===== config.mk =====
export PLATFORM = asap7
export DESIGN_NAME = pi_loop_sequencer_flat
export DESIGN_NICKNAME = d
export VERILOG_FILES = /design/src/rtl/pi_loop_sequencer_if.sv /design/src/rtl/pi_loop_sequencer.sv /design/src/flat_wrapper.sv
export SDC_FILE = /design/constraint.sdc
export NUM_CORES = 1
export LEC_CHECK = 0
export ABC_AREA = 1
export BUFFER_PORTS_ARGS = -buffer_cell BUFx2_ASAP7_75t_R
export CAP_MARGIN = 30
export CORE_MARGIN = 1
export CORE_UTILIZATION = 55
export CORNER = BC
export DETAILED_ROUTE_END_ITERATION = 6
export HOLD_SLACK_MARGIN = 15.0
export PLACE_DENSITY = 0.76
export SKIP_LAST_GASP = 1
export SLEW_MARGIN = 20
export SYNTH_ARGS = -nofsm -noshare
export SYNTH_HDL_FRONTEND = slang
export SYNTH_SLANG_ARGS = --single-unit

===== constraint.sdc =====
# times in ps, capacitances in fF
create_clock -name clk -period 620 [get_ports clk]
set_clock_uncertainty 20 [all_clocks]
set_input_delay 124 -clock clk [delete_from_list [all_inputs] [get_ports clk]]
set_output_delay 124 -clock clk [all_outputs]
set_load 0.5 [all_outputs]

===== src/rtl/pi_loop_sequencer_if.sv =====
// Stage handshake between the loop sequencer and the ADC / PI / DAC chain.
// The sequencer drives the start pulses; the chain returns done and busy status.
interface pi_loop_sequencer_if;
  logic adc_start;
  logic adc_done;
  logic pi_start;
  logic pi_done;
  logic dac_start;
  logic dac_busy;

  modport master (
    output adc_start, pi_start, dac_start,
    input  adc_done, pi_done, dac_busy
  );

  modport slave (
    input  adc_start, pi_start, dac_start,
    output adc_done, pi_done, dac_busy
  );
endinterface


===== src/rtl/pi_loop_sequencer.sv =====
// Sample-rate scheduler for the PI loop: fixed sampling period, one
// ADC -> PI -> DAC iteration per period, with overrun and stage-timeout flags.
module pi_loop_sequencer #(
  parameter int unsigned SAMPLE_DIV = 83333,
  parameter int unsigned CNT_W      = 17,
  parameter int unsigned STAGE_TO   = 4096,
  parameter int unsigned TO_W       = 13
) (
  input  logic                clk,
  input  logic                reset_b,
  input  logic                enable,
  input  logic                clr_status,
  pi_loop_sequencer_if.master loop_bus,
  output logic                sample_tick,
  output logic                overrun,
  output logic                timeout,
  output logic [15:0]         sample_count,
  output logic [2:0]          state
);

  typedef enum logic [2:0] {
    IDLE      = 3'd0,
    WAIT_TICK = 3'd1,
    ADC       = 3'd2,
    PI        = 3'd3,
    DAC_WAIT  = 3'd4,
    DAC       = 3'd5
  } state_t;

  localparam logic [CNT_W-1:0] PER_LAST = CNT_W'(SAMPLE_DIV - 1);
  localparam logic [TO_W-1:0]  TO_LAST  = TO_W'(STAGE_TO - 1);

  state_t           cur_state;
  state_t           nxt_state;
  logic [CNT_W-1:0] per_cnt;
  logic [TO_W-1:0]  to_cnt;
  logic             expired;
  logic             to_set;
  logic             ov_set;

  always_comb begin
    nxt_state = cur_state;
    to_set    = 1'b0;
    expired   = (to_cnt == TO_LAST);
    // Completion is tested before expiry so a done on the last cycle still counts.
    case (cur_state)
      IDLE:      if (enable) nxt_state = WAIT_TICK;
      WAIT_TICK: begin
        if (!enable)          nxt_state = IDLE;
        else if (sample_tick) nxt_state = ADC;
      end
      ADC: begin
        if (loop_bus.adc_done) nxt_state = PI;
        else if (expired) begin
          nxt_state = WAIT_TICK;
          to_set    = 1'b1;
        end
      end
      PI: begin
        if (loop_bus.pi_done) nxt_state = DAC_WAIT;
        else if (expired) begin
          nxt_state = WAIT_TICK;
          to_set    = 1'b1;
        end
      end
      DAC_WAIT: begin
        if (!loop_bus.dac_busy) nxt_state = DAC;
        else if (expired) begin
          nxt_state = WAIT_TICK;
          to_set    = 1'b1;
        end
      end
      DAC:       nxt_state = WAIT_TICK;
      default:   nxt_state = IDLE;
    endcase
    ov_set = sample_tick && (cur_state inside {ADC, PI, DAC_WAIT, DAC});
  end

  always_ff @(posedge clk or negedge reset_b) begin
    if (!reset_b) begin
      cur_state          <= IDLE;
      per_cnt            <= '0;
      to_cnt             <= '0;
      sample_tick        <= 1'b0;
      overrun            <= 1'b0;
      timeout            <= 1'b0;
      sample_count       <= '0;
      loop_bus.adc_start <= 1'b0;
      loop_bus.pi_start  <= 1'b0;
      loop_bus.dac_start <= 1'b0;
    end else begin
      cur_state <= nxt_state;

      if (cur_state == IDLE)      per_cnt <= '0;
      else if (per_cnt == PER_LAST) per_cnt <= '0;
      else                        per_cnt <= per_cnt + 1'b1;
      sample_tick <= (cur_state != IDLE) && (per_cnt == PER_LAST);

      if (nxt_state != cur_state) to_cnt <= '0;
      else if (cur_state inside {ADC, PI, DAC_WAIT}) to_cnt <= to_cnt + 1'b1;

      loop_bus.adc_start <= (nxt_state == ADC) && (cur_state != ADC);
      loop_bus.pi_start  <= (nxt_state == PI)  && (cur_state != PI);
      loop_bus.dac_start <= (nxt_state == DAC) && (cur_state != DAC);

      if (cur_state == DAC) sample_count <= sample_count + 16'd1;

      overrun <= ov_set | (overrun & ~clr_status);
      timeout <= to_set | (timeout & ~clr_status);
    end
  end

  assign state = cur_state;

endmodule


===== src/flat_wrapper.sv =====
// flat-port wrapper written by rule: the top's interface ports become plain ports
module pi_loop_sequencer_flat 
#(
  parameter int unsigned SAMPLE_DIV = 83333,
  parameter int unsigned CNT_W      = 17,
  parameter int unsigned STAGE_TO   = 4096,
  parameter int unsigned TO_W       = 13
)
  (clk, reset_b, enable, clr_status, sample_tick, overrun, timeout, sample_count, state, loop_bus_adc_start, loop_bus_pi_start, loop_bus_dac_start, loop_bus_adc_done, loop_bus_pi_done, loop_bus_dac_busy);
  pi_loop_sequencer_if loop_bus_i ();
  input  logic clk;
  input  logic reset_b;
  input  logic enable;
  input  logic clr_status;
  output logic sample_tick;
  output logic overrun;
  output logic timeout;
  output logic [15:0] sample_count;
  output logic [2:0] state;
  output wire logic [$bits(loop_bus_i.adc_start)-1:0] loop_bus_adc_start;
  output wire logic [$bits(loop_bus_i.pi_start)-1:0] loop_bus_pi_start;
  output wire logic [$bits(loop_bus_i.dac_start)-1:0] loop_bus_dac_start;
  input wire logic [$bits(loop_bus_i.adc_done)-1:0] loop_bus_adc_done;
  input wire logic [$bits(loop_bus_i.pi_done)-1:0] loop_bus_pi_done;
  input wire logic [$bits(loop_bus_i.dac_busy)-1:0] loop_bus_dac_busy;
  assign loop_bus_adc_start = loop_bus_i.adc_start;
  assign loop_bus_pi_start = loop_bus_i.pi_start;
  assign loop_bus_dac_start = loop_bus_i.dac_start;
  assign loop_bus_i.adc_done = loop_bus_adc_done;
  assign loop_bus_i.pi_done = loop_bus_pi_done;
  assign loop_bus_i.dac_busy = loop_bus_dac_busy;
  pi_loop_sequencer #(.SAMPLE_DIV(SAMPLE_DIV), .CNT_W(CNT_W), .STAGE_TO(STAGE_TO), .TO_W(TO_W)) u_core (.clk(clk), .reset_b(reset_b), .enable(enable), .clr_status(clr_status), .loop_bus(loop_bus_i), .sample_tick(sample_tick), .overrun(overrun), .timeout(timeout), .sample_count(sample_count), .state(state));
endmodule

==> run summary, run 1 <==
die height -> 11.3 um
outcome -> finished, final reports clean
CTS tree -> done
upper clock frequency limit -> 3300 MHz
Cell Area, Placed -> 53.0 um2
DP Worst Slack -> 323 ps
CP endpoint kind -> flop
FF-to-FF Start -> u_core.state[2]
Fillers -> 476
CTS Root Buffer Type -> BUFx2
row cnt -> 34
worst setup path start -> u_core.state[2]
Sequential Power Share -> 52.1%
worst hold slack -> 19.1 ps
gpl congestion -> 0.537
number of global-route vias before repair -> 2771
Critical Path Fanout Max -> 11
H-Tree Depth -> 2
critical path type -> reg2reg
Tot Pwr -> 0.145 mW
Worst setup SP type -> flop
IO buf count -> 31
DP Cell Count -> 476
Sw Share -> 37.5%
Post-Synthesis Cell Area -> 47.4 um2
Netlist cell types -> 29
first-pass detailed-route iteration total -> 2
P_int -> 0.0906 mW
Worst path max stage delay -> 71 ps
Resized cells post-CTS -> 0
share of the synthesized area in the top cell type -> 44.0%
RSZ-0062 raised after global routing -> false
final setup TNS -> 0 ps
Worst slew margin -> 44.2%
hold_buf cts -> 0
largest net degree at the start of global routing -> 56
required time worst endpoint -> 631 ps
Worst Path Arrival -> 314 ps
die area -> 127 um2
Peak supply drop -> 998 uV
post-layout util -> 63.1%
sequential fraction of the synthesis area -> 44.0%
Clock Sinks -> 55
switching power -> 0.0544 mW
top post-synthesis cells by area -> DFFASRHQNx1 44%, NOR2x1 6.3%, NOR3x1 5.8%, NAND2x1 5.5%, INVx1 5.4%
share of post-route cells with drive strength above 1 -> 21.2%
Antenna Nets Post-Route -> 0
Clock transition at path regs -> 36 ps
Pleak -> 23.9 nW
Fin. Hold Viols -> 0
via count -> 2917
final setup fails -> 0
Comb power frac -> 9.7%
Die W -> 11.3 um
dominant cell type by area after synthesis -> DFFASRHQNx1
max-slew violation count -> 0
CP max-delay cell -> DFFASRHQNx1
DRC Markers -> 0
leading cell type in the layout, fill and taps excluded -> INVx1
Final period util -> 48.9%
first-pass GRT wire length -> 1.20 mm
max_cap viols -> 0
total CTS buffers -> 5
Clk pwr share -> 38.3%
PD cells -> 2710 nW/um2
asr flop ratio synth -> 100%
Finished Layout Cells -> 483
GRT Total Usage -> 7.17%
Syn Inst Count -> 329
Antenna Cells -> 0
Post-CTS Repair Setup Buffers -> 0
Post-Syn Area per Cell -> 0.144 um2
Worst-Skew Late Latency -> 44 ps
commonest non-fill, non-tap cells in the layout -> 59 x INVx1, 55 x DFFASRHQNx1, 55 x TIEHIx1
Vias/cell -> 6.04
io pins -> 32
Core Box Area -> 84.8 um2
Final WS setup -> 317 ps
grt ovf -> 0
HP Class -> reg2reg
initial core utilization -> 55.9%
Synth-to-Final Area Change -> 13.0%
hold path startpoint -> u_core.timeout
synthesis warning total -> 1
finished layout cell area -> 53.5 um2
Least-Margin Pin Slew -> 178 ps
final wirelength -> 704 um
clk buf depth -> 2
critical-path cell list -> INVx3 -> NAND2x2 -> NOR2x1 -> NAND3x1 -> NOR3x1 -> NAND3x1 -> NOR2x1 -> XOR2x2
Final #Nets -> 422
synthesis-stage register bit count -> 55
Final HPWL DP -> 537 um
initial drt markers -> 44
DR WL/cell -> 1.46 um
fin crit period -> 303 ps
Synth Flop Type -> DFFASRHQNx1
[state kept, by name, indices dropped and copies added, names as in the netlist]
signal	cells
u_core.sample_tick	1
u_core.sample_count	16
u_core.per_cnt	17
u_core.loop_bus.dac_start	1
u_core.timeout	1
u_core.state	3
u_core.overrun	1
u_core.loop_bus.pi_start	1
u_core.to_cnt	13
u_core.loop_bus.adc_start	1
[final timing paths]
kind,to,slack [ps],cells after the start
min,u_core.timeout,19,1
max,u_core.sample_count[11],317,8
max in group asynchronous,u_core.per_cnt[5],452,1
max reg2reg,u_core.sample_count[11],317,8
min reg2reg,u_core.timeout,19,1
min in group asynchronous,u_core.loop_bus.dac_start,91,1
[per-layer routing]
metal | global-route usage [%] | up-vias | routed length (um)
M1 | - | 1143 | -
M2 | 17.0 | 1621 | 281
M3 | 14.2 | 128 | 342
M4 | 1.61 | 25 | 58
M5 | 2.31 | 0 | 21
M6 | 0 | 0 | 0
M7 | 0 | - | 0
[power groups by stage]
stage	Combinational (mW)	Clock, mW	Sequential [mW]
2_1_floorplan	0.0109	0	0.0775
3_3_place_gp	0.0138	0	0.0780
3_5_place_dp	0.0139	0	0.0780
4_1_cts	0.0139	0.0563	0.0755
5_1_grt	0.0149	0.0591	0.0756
6_report	0.0140	0.0555	0.0755
[layout make-up]
class | count | area, um2 | area share, %
clock inverter | 2 | 0.160 | 0.300
inverter | 63 | 2.87 | 5.37
clock buffer | 5 | 0.365 | 0.681
tie | 55 | 2.41 | 4.49
tap | 68 | 1.98 | 3.70
sequential | 55 | 20.8 | 39.0
timing repair buffer | 31 | 2.26 | 4.22
multi-input combinational | 204 | 22.6 | 42.3
[cell families (layout without fill, tap and decap cells)]
kind of cell	Yosys count	in the layout	share of synthesized area (%)
other	1	55	0.0924
and+or+nand+nor	140	140	30.9
DFF	55	55	44.0
AOI/OAI and AO/OA	43	43	9.76
xor gates and xnor gates	21	21	7.11
buffers and inverters	69	101	8.10
[worst max-delay path, delay by kind of cell, from the launching register on]
kind                      cells  cell delay (ps)
DFF                           1               71
buffers and inverters         1               15
and+or+nand+nor               6              155
xor gates and xnor gates      1               26
[synthesized netlist by cell type, drive strengths merged (6+ instances only)]
library cell,n
DFFASRHQN,55
BUF,6
AND2,13
INV,63
NAND2,34
NAND3,8
XOR2,16
NOR2,37
AO21,16
AOI21,12
AND3,20
NOR3,17
OAI21,10
(Power assumes the default switching activity.)
==> inputs of run 2 (changes only) <==
- clock period: 620 -> 310 ps (I/O delays scaled with it)
==> run 2 against run 1 <==
Effect of this change: routed wire length decreased by 1.1%; power increased by 100%; worst hold slack improved by 0.30 ps; final cell count increased by 1.2%; die area unchanged; largest power group unchanged.
==> run summary, run 2 (same netlist as run 1, synthesis figures left out) <==
Final #Nets -> 428
Peak supply drop -> 2130 uV
grt ovf -> 0
leading cell type in the layout, fill and taps excluded -> INVx1
Vias/cell -> 5.85
largest register by flop count -> u_core.per_cnt
Die W -> 11.3 um
share of post-route cells with drive strength above 1 -> 22.3%
die height -> 11.3 um
DR WL/cell -> 1.42 um
Final HPWL DP -> 540 um
CTS tree -> done
Worst slew margin -> 43.5%
Antenna Nets Post-Route -> 0
Final period util -> 84.5%
Worst setup SP type -> flop
critical path type -> reg2reg
initial core utilization -> 55.9%
max_cap viols -> 0
final setup TNS -> 0 ps
Core Box Area -> 84.8 um2
gpl congestion -> 0.530
first-pass detailed-route iteration total -> 2
Pleak -> 24.2 nW
Resized cells post-CTS -> 0
final wirelength -> 696 um
fin crit period -> 262 ps
H-Tree Depth -> 2
Least-Margin Pin Slew -> 181 ps
RSZ-0062 raised after global routing -> false
row cnt -> 34
final setup fails -> 0
DRC Markers -> 0
via count -> 2860
largest net degree at the start of global routing -> 56
first-pass GRT wire length -> 1.18 mm
Clock transition at path regs -> 37 ps
Worst Path Arrival -> 273 ps
total CTS buffers -> 5
upper clock frequency limit -> 3820 MHz
max reg flops -> 17
PD cells -> 5410 nW/um2
commonest non-fill, non-tap cells in the layout -> 59 x INVx1, 55 x DFFASRHQNx1, 55 x TIEHIx1
clk buf depth -> 2
max-slew violation count -> 0
initial drt markers -> 60
Clock Sinks -> 55
HP Class -> reg2reg
Antenna Cells -> 0
Fin. Hold Viols -> 0
io pins -> 32
GRT Total Usage -> 7.14%
CTS Root Buffer Type -> BUFx2
CP endpoint kind -> flop
DP Cell Count -> 477
Critical Path Fanout Max -> 5
Synth-to-Final Area Change -> 14.0%
Worst-Skew Late Latency -> 44 ps
outcome -> finished, final reports clean
Finished Layout Cells -> 489
number of global-route vias before repair -> 2698
biggest regs -> u_core.per_cnt (17), u_core.sample_count (16), u_core.to_cnt (13)
IO buf count -> 31
die area -> 127 um2
required time worst endpoint -> 321 ps
run 2: cell count changes in the layout (fill, tap and decap cells not counted), sizes merged:
cell	change
BUF	+6
run 2: area by class of cell:
class / instances / area [um2]
tie: 55 / 2.41
timing repair buffer: 37 / 2.71
fill: 457 / 30.8
clock inverter: 2 / 0.160
clock buffer: 5 / 0.365
sequential: 55 / 20.8
tap: 68 / 1.98
inverter: 63 / 2.87
multi-input combinational: 204 / 22.6
run 2: what timing repair did:
item,in CTS,in global routing
setup buffers,0,0
hold buffers,4,1
setup endpoints to repair,0,0
hold endpoints to repair,4,1
run 2: per-layer routing:
layer  vias up  GRT usage [%]  wire, um
M1        1155              -         -
M2        1571           16.7       279
M3         110           14.5       349
M4          24           1.68        50
M5           0           2.08        18
M6           0              0         0
M7           -              0         0
run 2: stage by stage:
step | util (%) | total power [mW] | setup slack, ps | instance area (um2) | hold slack, ps
after floorplan | - | 0.177 | 79.5 | 49.7 | 17.4
after global placement | 62.6 | 0.184 | 59.6 | 53.1 | 18.8
after detailed placement | 62.6 | 0.184 | 54.9 | 53.1 | 19.3
after CTS | 63.6 | 0.295 | 48.7 | 53.9 | 15.2
after global routing | 63.7 | 0.303 | 39.6 | 54.0 | 19.3
final | 63.7 | 0.292 | 48.0 | 54.0 | 19.5
run 2: critical path, cell delays in order (launching register included):
cell and delay (ps):
DFFASRHQNx1 71, INVx3 15, NAND2x2 13, NOR2x1 14, NAND3x1 27, NOR3x1 23
NAND3x1 22, NOR2x1 16, XOR2x2 26
run 2: final timing paths:
kind / start / end / slack, ps / cells after the start
setup / recovery: u_core.state[2] / u_core.sample_count[11] / 48 / 8
hold / removal: u_core.timeout / u_core.timeout / 19 / 1
setup reg to reg: u_core.state[2] / u_core.sample_count[11] / 48 / 8
hold reg to reg: u_core.timeout / u_core.timeout / 19 / 1
max in group asynchronous: reset_b / u_core.per_cnt[7] / 205 / 1
min in group asynchronous: reset_b / u_core.timeout / 26 / 1
run 2: power by group:
group          switching, mW  total [mW]  internal, mW
clock                 0.0850       0.111        0.0265
sequential           0.00245       0.151         0.149
combinational         0.0221      0.0292       0.00713
==> inputs of run 3 (changes only) <==
- ABC_AREA: 1 -> 0
- PLACE_DENSITY: 0.76 -> 0.77
- clock period: 310 -> 260 ps (I/O delays scaled with it)
==> run 3 against run 2 <==
Effect of this change: power grew 28%; worst hold slack lost 3.6 ps; flip-flop and latch count is the same; die area shrank 8.6%; largest cell class is now flip-flops and latches.
==> run summary, run 3 <==
Worst Path Arrival -> 282 ps
Worst slew margin -> 71.2%
Final HPWL DP -> 522 um
H-Tree Depth -> 2
HP Class -> in2async
GRT Total Usage -> 7.90%
max_cap viols -> 0
wire length on M3 -> 365 um
Vias/cell -> 6.42
Resized cells post-CTS -> 0
Clock transition at path regs -> 41 ps
Final WS setup -> 4.48 ps
biggest regs -> u_core.per_cnt (17), u_core.sample_count (16), u_core.to_cnt (13)
io pins -> 32
share of post-route cells with drive strength above 1 -> 29.3%
Post-Syn Area per Cell -> 0.150 um2
clk buf depth -> 2
Post-Synthesis Cell Area -> 42.4 um2
first-pass detailed-route iteration total -> 3
critical path type -> reg2reg
outcome -> finished, final reports clean
asr flop ratio synth -> 100%
share of the synthesized area in the top cell type -> 49.2%
grt ovf -> 0
dominant cell type by area after synthesis -> DFFASRHQNx1
first-pass GRT wire length -> 1.20 mm
Worst setup SP type -> flop
DRC Markers -> 0
synthesis warning total -> 1
largest net degree at the start of global routing -> 30
flop-to-flop setup slack -> 4 ps
final setup TNS -> 0 ps
Final #Nets -> 399
initial drt markers -> 87
initial core utilization -> 56.1%
top post-synthesis cells by area -> DFFASRHQNx1 49%, XNOR2x2 6.4%, AND3x1 5.0%, INVx1 4.4%, OR3x1 3.9%
gpl congestion -> 0.567
count leader, synth -> DFFASRHQNx1
IO buf count -> 31
Die W -> 10.8 um
wire length on M4 -> 61 um
Antenna Cells -> 0
Least-Margin Pin Slew -> 92.3 ps
Netlist cell types -> 34
synthesis-stage register bit count -> 55
DR WL/cell -> 1.58 um
commonest non-fill, non-tap cells in the layout -> 55 x DFFASRHQNx1, 55 x TIEHIx1, 50 x BUFx2
top cells by count, synth -> 55 x DFFASRHQNx1, 43 x INVx1, 24 x AND3x1
upper clock frequency limit -> 3910 MHz
CTS tree -> done
sequential fraction of the synthesis area -> 49.2%
Syn Inst Count -> 283
Final period util -> 98.3%
finished layout cell area -> 51.2 um2
PD cells -> 7290 nW/um2
DP Worst Slack -> 9.10 ps
final wirelength -> 721 um
Synth-to-Final Area Change -> 20.6%
Cell Area, Placed -> 49.2 um2
Antenna Nets Post-Route -> 0
Clock Sinks -> 55
Peak supply drop -> 2640 uV
Core Box Area -> 75.6 um2
die area -> 116 um2
number of global-route vias before repair -> 2739
DP Cell Count -> 435
CP endpoint kind -> flop
row cnt -> 32
Pleak -> 24.1 nW
fin crit period -> 256 ps
Worst-Skew Late Latency -> 46 ps
Critical Path Fanout Max -> 13
Finished Layout Cells -> 457
Fin. Hold Viols -> 0
required time worst endpoint -> 287 ps
M2 WL -> 277 um
largest register by flop count -> u_core.per_cnt
max reg flops -> 17
Synth Flop Type -> DFFASRHQNx1
CTS Root Buffer Type -> BUFx2
Tot Pwr -> 0.373 mW
total CTS buffers -> 5
final setup fails -> 0
RSZ-0062 raised after global routing -> false
Post-CTS Repair Setup Buffers -> 0
via count -> 2936
max-slew violation count -> 0
die height -> 10.8 um
[run 3: logic make-up after synthesis]
logic type | after synthesis | share of synthesized area [%]
other cells | 1 | 0.103
xor+xnor | 24 | 9.18
buf+inv | 51 | 6.08
compound gates | 34 | 9.38
flops | 55 | 49.2
simple gates | 118 | 26.1
[run 3: what timing repair did]
| action | CTS | global route |
|---|---|---|
| hold buffers | 14 | 0 |
| hold endpoints to repair | 36 | 0 |
| setup endpoints to repair | 0 | 0 |
[run 3: final cells by class]
class,count,area [um2]
Timing Repair Buffer,55,4.21
Tap cell,64,1.87
Clock inverter,3,0.554
Inverter,44,1.97
Fill cell,386,24.4
Clock buffer,5,0.365
Sequential cell,55,20.8
Multi-Input combinational cell,176,18.9
Tie cell,55,2.41
[run 3: path summary, 6_finish.rpt]
check | end | start | depth (start not counted)
setup / recovery | u_core.to_cnt[10] | u_core.to_cnt[4] | 5
hold / removal | u_core.per_cnt[11] | reset_b | 4
setup reg to reg | u_core.to_cnt[10] | u_core.to_cnt[4] | 5
hold reg to reg | u_core.sample_count[15] | u_core.sample_count[15] | 2
max in group asynchronous | u_core.sample_count[9] | reset_b | 4
min in group clk | u_core.loop_bus.adc_start | enable | 4
[run 3: where the power goes]
part           internal [mW]  switching [mW]  leakage [nW]
logic                 0.0131          0.0259          18.1
registers              0.176         0.00172          5.50
clock network         0.0399           0.116         0.496
total                  0.229           0.144          24.1
[run 3: stage by stage]
stage	utilization (%)	hold slack (ps)
finish	67.7	15.9
global placement	65.1	17.7
detailed placement	65.1	17.9
CTS	67.7	17.3
global route	67.7	16.9
floorplan	-	15.1
[run 3: metal layers]
metal  share of wire, %  global-route usage [%]
M2                   38                    18.3
M5                  2.4                    1.74
M3                   51                    16.6
M4                  8.5                    1.93
M6                    0                       0
M7                    0                       0
[run 3: worst max-delay path, cell delays in order, from the launching register on]
cell and delay (ps):
DFFASRHQNx1 54, OR3x1 28, OR4x1 36, OR4x1 31, AO22x1 43, OA211x2 42
